[config.mk]
export PLATFORM = ihp-sg13g2
export DESIGN_NAME = traffic_light_multi
export DESIGN_NICKNAME = d
export VERILOG_FILES = /design/src/rtl/traffic_pkg.sv /design/src/rtl/tl_dir_select.sv /design/src/rtl/traffic_light_multi.sv
export SDC_FILE = /design/constraint.sdc
export NUM_CORES = 1
export LEC_CHECK = 0
export ABC_AREA = 1
export BUFFER_PORTS_ARGS = -buffer_cell sg13g2_buf_2
export CAP_MARGIN = 0
export CORE_ASPECT_RATIO = 1.1
export CORE_UTILIZATION = 35
export CTS_CLUSTER_DIAMETER = 80
export CTS_CLUSTER_SIZE = 5
export DETAILED_ROUTE_END_ITERATION = 8
export PLACE_DENSITY_LB_ADDON = 0.12
export SLEW_MARGIN = 10
export SYNTH_ARGS = -nofsm -noshare
export SYNTH_HDL_FRONTEND = slang
export SYNTH_HIERARCHICAL = 1
export SYNTH_SLANG_ARGS = --single-unit
[constraint.sdc]
create_clock -name clk -period 1.1 [get_ports clk]
set_clock_uncertainty 0.1 [all_clocks]
set_input_delay 0.165 -clock clk [delete_from_list [all_inputs] [get_ports clk]]
set_output_delay 0.165 -clock clk [all_outputs]
set_load 0.01 [all_outputs]
[src/rtl/traffic_pkg.sv]
// Shared types and sizing helpers for the multi-approach traffic-light controller.
package traffic_pkg;

  typedef enum logic [1:0] {
    GREEN   = 2'd0,
    YELLOW  = 2'd1,
    ALL_RED = 2'd2,
    FLASH   = 2'd3
  } tl_state_e;

  // Width needed to hold (longest duration - 1); never narrower than one bit.
  function automatic int timer_width(input int g, input int y, input int a);
    int m;
    m = g;
    if (y > m) m = y;
    if (a > m) m = a;
    return (m > 1) ? $clog2(m) : 1;
  endfunction

endpackage

[src/rtl/tl_dir_select.sv]
// Round-robin search for the next approach to serve, starting after the current one.
module tl_dir_select #(
  parameter int N_DIR = 4,
  localparam int PW = (N_DIR > 1) ? $clog2(N_DIR) : 1
) (
  input  logic [N_DIR-1:0] req,
  input  logic [PW-1:0]    phase,
  output logic [PW-1:0]    next_phase
);

  int  idx;
  logic found;

  // With no demand this falls back to plain rotation; the current approach is tried last.
  always_comb begin
    next_phase = PW'((int'(phase) + 1) % N_DIR);
    found      = 1'b0;
    idx        = 0;
    for (int k = 1; k <= N_DIR; k++) begin
      idx = (int'(phase) + k) % N_DIR;
      if (!found && req[PW'(idx)]) begin
        next_phase = PW'(idx);
        found      = 1'b1;
      end
    end
  end

endmodule

[src/rtl/traffic_light_multi.sv]
// N-approach round-robin traffic-light controller with demand skipping, green rest
// and flashing-yellow maintenance mode; lamps decode directly from registered state.
module traffic_light_multi
  import traffic_pkg::*;
#(
  parameter int N_DIR         = 4,
  parameter int TICK_DIV      = 1000,
  parameter int GREEN_TICKS   = 20,
  parameter int YELLOW_TICKS  = 3,
  parameter int ALL_RED_TICKS = 1
) (
  input  logic                     clk,
  input  logic                     rst,
  input  logic [N_DIR-1:0]         req,
  input  logic                     flash,
  output logic [N_DIR-1:0]         red,
  output logic [N_DIR-1:0]         yellow,
  output logic [N_DIR-1:0]         green,
  output logic [$clog2(N_DIR)-1:0] phase,
  output logic [1:0]               state
);

  localparam int PW = (N_DIR > 1) ? $clog2(N_DIR) : 1;
  localparam int TW = timer_width(GREEN_TICKS, YELLOW_TICKS, ALL_RED_TICKS);
  localparam int CW = (TICK_DIV > 1) ? $clog2(TICK_DIV) : 1;

  tl_state_e      state_q, state_n;
  logic [PW-1:0]  phase_q, phase_n;
  logic [TW-1:0]  timer_q, timer_n;
  logic [CW-1:0]  presc_q, presc_n;
  logic           flash_ph_q, flash_ph_n;
  logic           tick;
  logic [N_DIR-1:0] oh;
  logic [PW-1:0]  next_phase;

  assign tick = (presc_q == CW'(TICK_DIV - 1));
  assign oh   = {{(N_DIR-1){1'b0}}, 1'b1} << phase_q;

  tl_dir_select #(.N_DIR(N_DIR)) u_dir_select (
    .req        (req),
    .phase      (phase_q),
    .next_phase (next_phase)
  );

  always_ff @(posedge clk) begin
    if (rst) begin
      state_q    <= ALL_RED;
      phase_q    <= PW'(N_DIR - 1);
      timer_q    <= TW'(ALL_RED_TICKS - 1);
      presc_q    <= '0;
      flash_ph_q <= 1'b0;
    end else begin
      state_q    <= state_n;
      phase_q    <= phase_n;
      timer_q    <= timer_n;
      presc_q    <= presc_n;
      flash_ph_q <= flash_ph_n;
    end
  end

  always_comb begin
    state_n    = state_q;
    phase_n    = phase_q;
    timer_n    = timer_q;
    flash_ph_n = flash_ph_q;
    // Maintenance entry wins over any tick-driven transition in the same cycle.
    if (state_q != FLASH && flash) begin
      state_n    = FLASH;
      flash_ph_n = 1'b1;
    end else if (state_q == FLASH) begin
      if (!flash) begin
        state_n = ALL_RED;
        timer_n = TW'(ALL_RED_TICKS - 1);
      end else if (tick) begin
        flash_ph_n = ~flash_ph_q;
      end
    end else if (tick) begin
      if (timer_q != '0) begin
        timer_n = timer_q - TW'(1);
      end else begin
        case (state_q)
          GREEN: begin
            // Rest in green while the active approach is the only one asking.
            if (req == '0 || (req & ~oh) != '0) begin
              state_n = YELLOW;
              timer_n = TW'(YELLOW_TICKS - 1);
            end
          end
          YELLOW: begin
            state_n = ALL_RED;
            timer_n = TW'(ALL_RED_TICKS - 1);
          end
          ALL_RED: begin
            state_n = GREEN;
            phase_n = next_phase;
            timer_n = TW'(GREEN_TICKS - 1);
          end
          default: ;
        endcase
      end
    end
    presc_n = (state_n != state_q || tick) ? '0 : presc_q + CW'(1);
  end

  always_comb begin
    red    = '0;
    yellow = '0;
    green  = '0;
    case (state_q)
      GREEN: begin
        green = oh;
        red   = ~oh;
      end
      YELLOW: begin
        yellow = oh;
        red    = ~oh;
      end
      ALL_RED: red = '1;
      FLASH:   yellow = {N_DIR{flash_ph_q}};
      default: ;
    endcase
  end

  assign phase = phase_q;
  assign state = state_q;

endmodule
==> results of run 1 <==
[power by group through the flow]
stage               Combinational (W)  Sequential, W  Clock (W)
global placement             0.000185        0.00101          0
detailed placement           0.000186        0.00101          0
global route                 0.000243       0.000998   0.000403
floorplan                    0.000106        0.00101          0
CTS                          0.000201       0.000996   0.000376
finish                       0.000218       0.000998   0.000365
[final cells by class]
type | count | area [µm²] | area share (%)
Multi-Input combinational cell | 171 | 1730 | 41.2
Timing Repair Buffer | 111 | 1030 | 24.6
Clock buffer | 8 | 94.3 | 2.25
Tie cell | 20 | 145 | 3.46
Inverter | 32 | 201 | 4.81
Sequential cell | 20 | 994 | 23.7
[path summary, 6_finish.rpt]
| check | from | endpoint | slack [ns] |
|---|---|---|---|
| setup reg to reg | presc_q[1] | presc_q[1] | -0.25 |
| setup / recovery | presc_q[1] | presc_q[1] | -0.25 |
| hold / removal | rst | state[1] | 0.11 |
| hold reg to reg | flash_ph_q | flash_ph_q | 0.25 |
[critical path, cell delays in order (launching register included)]
cell and delay [ns]:
dfrbpq_1 0.19, buf_1 0.07, buf_1 0.07, buf_1 0.07
buf_1 0.06, buf_1 0.06, buf_1 0.07, buf_1 0.08
buf_1 0.07, buf_1 0.06, buf_1 0.06, buf_1 0.07
xnor2_1 0.09, nor3_1 0.10
[placed cells by master (no fill, tap or decap), types with 12 or more instances in the layout]
| cell | count |
|---|---|
| buf_2 | 34 |
| nand2_1 | 35 |
| buf_1 | 70 |
| nand2_2 | 27 |
| nor2_1 | 16 |
| dfrbpq_1 | 12 |
| tiehi | 20 |
| nor2_2 | 13 |
| inv_1 | 25 |
[stage by stage]
| stage | power [W] | hold slack, ns |
|---|---|---|
| global route | 0.00164 | 0.106 |
| detailed placement | 0.00119 | 0.220 |
| CTS | 0.00157 | 0.104 |
| global placement | 0.00119 | 0.225 |
| finish | 0.00158 | 0.108 |
| floorplan | 0.00111 | 0.118 |
[what timing repair did]
action,in CTS,in global routing
pin swaps,11,11
setup buffers,12,12
gates resized for setup,39,28
endpoints found under the setup margin,29,32
[cell families after synthesis]
logic type,Yosys count
buf+inv,33
other cells,1
compound gates,25
flops,20
xor+xnor,12
simple gates,134
[per-layer routing]
layer	vias to the layer above	GRT usage [%]	share of wire, %
Metal2	654	15.3	64
Metal4	0	0.407	2.7
Metal1	987	-	-
Metal5	-	0	0
Metal3	19	7.26	34
[flip-flops by register name (all words and copies together), names as in the netlist]
| name | flops |
|---|---|
| presc_q | 10 |
| timer_q | 5 |
| phase | 2 |
| state | 2 |
| flash_ph_q | 1 |
==> results.cfg, run 1 <==
[status]
status = finished, violations left
violations = setup timing

[finish]
final_cells = 362
drive_gt1_share_pct = 33.7
antennaDiodeCount = 0
layout.nets = 368
area_growth_pct = 50.7
postLayoutCoreUtil_pct = 54.7
n_fill_cell = 472
finalInstanceArea_um2 = 4190

[worst_setup_path]
arrival_ns = 1.31
path_class = flip-flop to flip-flop
worstPathRequired_ns = 1.06
start_kind = flip-flop
reg2reg_depth = 13
path_max_fanout = 2
endpoint_kind = flip-flop

[sta]
worst_pin_slew_ns = 0.168
drv_fanout = 0
setup_viol = 28
max_slew_margin_pct = 93.3
final.setup.tns_ns = -3.10
hold_viol_final = 0
final.setup.worst_slack_ns = -0.248
drv_slew = 0
min_period_ns = 1.35
rsz0062_at_grt = yes
fmax_mhz = 742
finalCritPeriodShare_pct = 123

[power]
vdd_drop_max_uv = 4390
p_clk_share_pct = 23.1
pwr-share-comb_pct = 13.8
seq_power_share_pct = 63.1
p_int_w = 0.00128
p_per_area_nw_per_um2 = 377
p_sw_w = 0.000297
p_leak_nw = 234
p_sw_share_pct = 18.8

[yosys]
ys_seq_area_share_pct = 35.2
ys.flop_type = dfrbpq_1
synth_compound_area_share_pct = 8.35
avgSynthCellArea_um2 = 12.4
yosys-top-cells-count = 51 x nand2_1, 29 x inv_1, 25 x nor2_1
synth_area_um2 = 2780
synth_top_area_share_pct = 35.2
synth_comb_area_leader = simple AND/OR/NAND/NOR gates
synth_most_common_cell = nand2_1
ys_warn_count = 4
synthMuxAreaShare_pct = 0
synth_seq_cells = 20
synth_cell_types = 25
synth_area_leaders = dfrbpq_1 35%, nand2_1 13%, nor2_1 6.5%
synthCells = 225
synth-simple-area-share_pct = 41.7
synth_area_leader_cell = dfrbpq_1
synth_xor_area_share_pct = 6.26

[placed_design]
place_ws_ns = -0.212
post-dp-hpwl_um = 4690
dpl_cell_area_um2 = 3640
dp.cells = 331
place.gp.congestion = 0.497
io_buffers = 22

[detailed_routing]
metal4_length_um = 161
via_per_inst = 4.59
ant_nets = 0
drc = 0
dr.first_iter.drc_count = 79
vias = 1660
drt-wirelength-per-cell_um = 16.6
dr_wl_metal3_um = 2010
drt_first_pass_iters = 4
metal2Wirelength_um = 3830
routed_wl_um = 6000

[grt]
overflow = 0
grt_start_max_net_pins = 9
grt_pass1_vias = 1649
grt_use_total_pct = 5.47
grt_pass1_wl_um = 9400
antenna_found_initial = 0

[die]
core_region_area_um2 = 7660
start_util_pct = 36.3
n_tap_cell = 0
dieHeight_um = 128
die_w_um = 120
io_pins = 23
rows = 24
die-area_um2 = 15400

[flow_run]
drv_cap = 0

[cts]
insertion_delay_ns = 0.19
clock-sinks = 20
cts_buffers = 5
cts_tree = done
clk_pin_slew_ns = 0.04
hold_buffers = 0
htree_levels = 2
cts_root_buffer = buf_4
clock_path_buffers = 2

[worst_hold_path]
hold_path.class = input pin to flip-flop
min_path_cells = 3
No activity file was read; power rests on OpenSTA's default activity.
==> run 2: changes to the inputs <==
Settings changed: ABC_AREA 1 to default, TNS_END_PERCENT from default to 20.
==> run 2 against run 1 <==
  * Register-to-register slack better by 0.05 ns
  * First-iteration DRC count is 37% lower
  * Total power is 3.7% lower
  * The run still ends with setup timing unresolved
  * Maximum frequency is 3.8% higher
  * Clock power hardly changed
  * Via count is 7.3% lower
  * Sequential power is 0.7% lower
==> results.cfg, run 2 <==
[sta]
min_period_ns = 1.30
drv_slew = 0
rsz0062_at_grt = yes
holdWs_ns = 0.0822
drv_fanout = 0
finalCritPeriodShare_pct = 118
setup_viol = 23
fmax_mhz = 770
final.setup.worst_slack_ns = -0.199
max_slew_margin_pct = 92.4
hold_viol_final = 0
worst_pin_slew_ns = 0.191

[worst_hold_path]
hold_path.class = input pin to flip-flop
min_path_cells = 3
hold_end = state[1]
min_from = rst

[yosys]
synth_seq_cells = 20
yosys-top-cells-count = 26 x nor2_1, 20 x dfrbpq_1, 15 x o21ai_1
synth_area_um2 = 2500
synth_area_leaders = dfrbpq_1 39%, nor2_1 7.6%, o21ai_1 5.4%
synthCells = 181
synth_most_common_cell = nor2_1
synth_area_leader_cell = dfrbpq_1
ys_warn_count = 4
avgSynthCellArea_um2 = 13.8
synth_top_area_share_pct = 39.2
ys_seq_area_share_pct = 39.2
ys.flop_type = dfrbpq_1
synth_cell_types = 32

[die]
n_tap_cell = 0
io_pins = 23
core_region_area_um2 = 6970
rows = 23
dieHeight_um = 124
start_util_pct = 35.9
die-area_um2 = 14300
die_w_um = 116

[detailed_routing]
ant_nets = 0
via_per_inst = 5.29
dr_wl_metal3_um = 1960
metal2Wirelength_um = 3410
drc = 0
vias = 1538
metal4_length_um = 59
routed_wl_um = 5420
dr.first_iter.drc_count = 50
drt-wirelength-per-cell_um = 18.6
drt_first_pass_iters = 4

[power]
p_per_area_nw_per_um2 = 418
p_int_w = 0.00125
pwr-share-comb_pct = 10.9
p_sw_w = 0.000276
p_sw_share_pct = 18.1
seq_power_share_pct = 65.1
p_clk_share_pct = 23.9
vdd_drop_max_uv = 2820
p_leak_nw = 222

[worst_setup_path]
startpoint = timer_q[0]
endpoint_kind = flip-flop
worstPathRequired_ns = 1.06
worstReg2RegEnd = timer_q[2]
r2r_slack_ns = -0.20
r2r-start = timer_q[0]
cp_cell_sequence = or4_1, nor2_2, nand3b_1, a21oi_2, buf_1, nor3_2, o21ai_1
path_class = flip-flop to flip-flop
arrival_ns = 1.26
reg2reg_depth = 7
critPathMaxStageDelay_ns = 0.22
critPathSlowestCell = or4_1
start_kind = flip-flop
path_max_fanout = 6

[cts]
cts_tree = done
insertion_delay_ns = 0.19
cts_root_buffer = buf_4
clock-sinks = 20
clk_pin_slew_ns = 0.04
htree_levels = 2
cts_buffers = 5
clock_path_buffers = 2

[grt]
antenna_found_initial = 0
grt_start_max_net_pins = 8
grt_pass1_vias = 1578
overflow = 0
grt_use_total_pct = 5.32
grt_pass1_wl_um = 8980

[finish]
layout_commonest_cell = buf_1
drive_gt1_share_pct = 25.1
largest_register = presc_q
reg_top3 = presc_q (10), timer_q (5)
final_cells = 291
area_growth_pct = 45.6
largest_reg_flops = 10
layout.nets = 298
antennaDiodeCount = 0
final_cell_mix = 54 x buf_1, 30 x buf_2, 23 x nor2_1, 20 x tiehi, 15 x o21ai_1

[status]
violations = setup timing
status = finished, violations left

[flow_run]
drv_cap = 0

[placed_design]
io_buffers = 22
dp.cells = 270
place.gp.congestion = 0.466
post-dp-hpwl_um = 4050
-- run 2: cell families (layout without fill, tap and decap cells) --
kind of cell              Yosys count  after routing  share of synthesized area, %
DFF                                20             20                          39.2
and+or+nand+nor                    94             94                          34.1
other                               1             20                         0.290
AOI/OAI and AO/OA                  34             34                          13.2
xor gates and xnor gates           11             11                          6.39
buffers and inverters              19            110                          5.30
muxes                               2              2                          1.45
-- run 2: what timing repair did --
item / CTS / global route
pin swaps: 12 / 5
setup buffers: 11 / 3
hold buffers: 0 / 0
gates resized for setup: 35 / 9
setup endpoints to repair: 25 / 32
-- run 2: cell type report --
type                            count  area, µm²
Fill cell                         434       3330
Multi-Input combinational cell    141       1460
Sequential cell                    20        991
Timing Repair Buffer               92        880
Tie cell                           20        145
Clock buffer                        7       87.1
Inverter                           11       72.6
-- run 2: power groups by stage --
stage	Clock, W	Sequential (W)	Combinational [W]
5_1_grt	0.000402	0.000991	0.000186
6_report	0.000364	0.000991	0.000166
2_1_floorplan	0	0.00100	0.0000877
3_5_place_dp	0	0.00100	0.000156
4_1_cts	0.000378	0.000991	0.000161
3_3_place_gp	0	0.00100	0.000154
-- run 2: how the worst max path moves through the flow --
stage / end / slack, ns / cells past startpoint
after floorplan: phase[1] / -0.21 / 6
after global placement: phase[0] / -0.18 / 7
after detailed placement: phase[1] / -0.18 / 7
after CTS: phase[1] / -0.17 / 7
after global routing: timer_q[2] / -0.28 / 7
final: timer_q[2] / -0.20 / 7
-- run 2: stage by stage --
stage	util [%]	total power, W	TNS [ns]	instance area (µm²)	worst slack (ns)
3_5_place_dp	46.0	0.00116	-1.34	3210	-0.179
3_3_place_gp	46.0	0.00116	-1.22	3210	-0.176
6_report	52.2	0.00152	-2.24	3640	-0.199
4_1_cts	51.0	0.00153	-1.65	3560	-0.175
2_1_floorplan	-	0.00109	-2.12	2660	-0.210
5_1_grt	52.2	0.00158	-4.29	3640	-0.280
-- run 2: critical path, delay by kind of cell (launching register included) --
family | cells | cell delay, ns
compound gates | 2 | 0.25
simple gates | 4 | 0.51
flops | 1 | 0.18
buf+inv | 1 | 0.12
-- run 2: layer usage --
layer | part of all wire, % | up-vias | track usage, %
Metal5 | 0 | - | 0
Metal4 | 1.1 | 0 | 0.133
Metal3 | 36 | 19 | 7.13
Metal2 | 63 | 683 | 15.2
Metal1 | - | 836 | -
==> run 3: changes to the inputs <==
Clock period 1.1 ns to 1.57 ns, I/O delays scaled along.
==> run 3 against run 2 <==
  * The flow now finishes without violations
  * Clock-buffer cell count fell by 2
  * Flip-flop and latch count did not move
  * Global-route usage fell by 0.67 points
  * Final cell count fell by 21%
  * Routed wire length fell by 16%
  * First-iteration DRC count fell by 16%
  * Core utilization fell by 10 points
  * Via count fell by 15%
  * Worst hold slack improved by 0.078 ns
  * Maximum frequency fell by 9.2%
  * Combinational power fell by 45%
  * Clock power fell by 37%
==> results.cfg, run 3 (same netlist as run 2, synthesis figures left out) <==
[status]
status = completed

[sta]
worst_pin_slew_ns = 0.285
max_slew_margin_pct = 88.6
drv_slew = 0
holdWs_ns = 0.160
setup_viol = 0
fmax_mhz = 699
finalCritPeriodShare_pct = 91.1
min_period_ns = 1.43
final.setup.tns_ns = 0
rsz0062_at_grt = no
hold_viol_final = 0
drv_fanout = 0

[grt]
grt_use_total_pct = 4.65
overflow = 0
grt_pass1_wl_um = 7650
antenna_found_initial = 0
grt_start_max_net_pins = 9
grt_pass1_vias = 1304

[cts]
htree_levels = 2
clk_pin_slew_ns = 0.04
cts_root_buffer = buf_4
cts_resized = 0
cts_setup_buffers = 0
clock_path_buffers = 2
clock-sinks = 20
cts_tree = done
insertion_delay_ns = 0.19
cts_buffers = 5
hold_buffers = 0

[worst_hold_path]
min_from = flash
hold_path.class = input pin to flip-flop

[worst_setup_path]
critPathSlowestCell = or4_1
path_max_fanout = 7
startpoint = timer_q[0]
r2r-start = timer_q[0]
cp_cell_sequence = or4_1, nor2_2, nand3b_1, a21oi_2, nor3_1, nor4_1
start_kind = flip-flop
path_class = flip-flop to flip-flop
worstPathRequired_ns = 1.51
endpoint_kind = flip-flop
critPathMaxStageDelay_ns = 0.26
arrival_ns = 1.37

[detailed_routing]
drt_first_pass_iters = 4
dr.first_iter.drc_count = 42
drt-wirelength-per-cell_um = 19.8
drc = 0
via_per_inst = 5.68
ant_nets = 0
vias = 1307
routed_wl_um = 4560

[flow_run]
drv_cap = 0

[die]
dieHeight_um = 124
rows = 23
start_util_pct = 35.9
core_region_area_um2 = 6970
die_w_um = 116
n_tap_cell = 0
io_pins = 23
die-area_um2 = 14300

[finish]
reg_top3 = presc_q (10), timer_q (5)
final_cell_mix = 26 x nor2_1, 22 x buf_2, 20 x dfrbpq_1, 20 x tiehi, 15 x o21ai_1
largest_reg_flops = 10
seqCellArea_um2 = 980
drive_gt1_share_pct = 14.8
postLayoutCoreUtil_pct = 41.9
n_fill_cell = 456
area_growth_pct = 17.0
antennaDiodeCount = 0
layout.nets = 239
layout_commonest_cell = nor2_1
largest_register = presc_q
multi_input_area_um2 = 1380

[placed_design]
post-dp-hpwl_um = 3610
place.gp.congestion = 0.533
io_buffers = 22

[power]
p_leak_nw = 259
vdd_drop_max_uv = 1480
p_per_area_nw_per_um2 = 347
[run 3: cell types whose count changed in the layout (fill, tap and decap cells not counted), moves of 4 or more]
cell | before | now
buf_1 | 54 | 11
buf_2 | 30 | 22
buf_8 | 6 | 0
dfrbpq_1 | 14 | 20
dfrbpq_2 | 6 | 0
nor3_1 | 6 | 10
nor3_2 | 4 | 0
[run 3: per-layer routing]
metal / global-route usage (%) / wire (µm)
Metal3: 7.16 / 1890
Metal5: 0 / 0
Metal4: 0 / 73
Metal2: 12.1 / 2600
[run 3: final cells by class]
| cell class | instances | area share [%] |
|---|---|---|
| clock buffers | 5 | 2.48 |
| inverters | 11 | 2.30 |
| multi-input cells | 141 | 47.2 |
| flip-flops and latches | 20 | 33.5 |
| tie cells | 20 | 4.97 |
| repair buffers | 33 | 9.56 |
[run 3: power breakdown]
part	internal, W	switching [W]	total (W)
sequential	0.000689	0.00000689	0.000696
clock	0.000117	0.000112	0.000229
combinational	0.0000352	0.0000553	0.0000906
[run 3: stage by stage]
stage	cell area, µm²	std cells	power [W]	setup slack [ns]
floorplan	2640	200	0.000763	0.229
global placement	2850	225	0.000792	0.182
detailed placement	2850	225	0.000794	0.173
CTS	2920	230	0.00103	0.148
global route	2920	230	0.00106	0.00577
finish	2920	230	0.00102	0.140
[run 3: final timing paths]
kind	slack, ns	endpoint	cells after the start
min	0.16	flash_ph_q	3
max	0.14	timer_q[1]	6
min reg2reg	0.21	flash_ph_q	2
max reg2reg	0.14	timer_q[1]	6
[run 3: worst max-delay path: cells and delay by family, from the launching register on]
family / cells / cell delay, ns
compound gates: 1 / 0.16
flops: 1 / 0.22
simple gates: 5 / 0.80
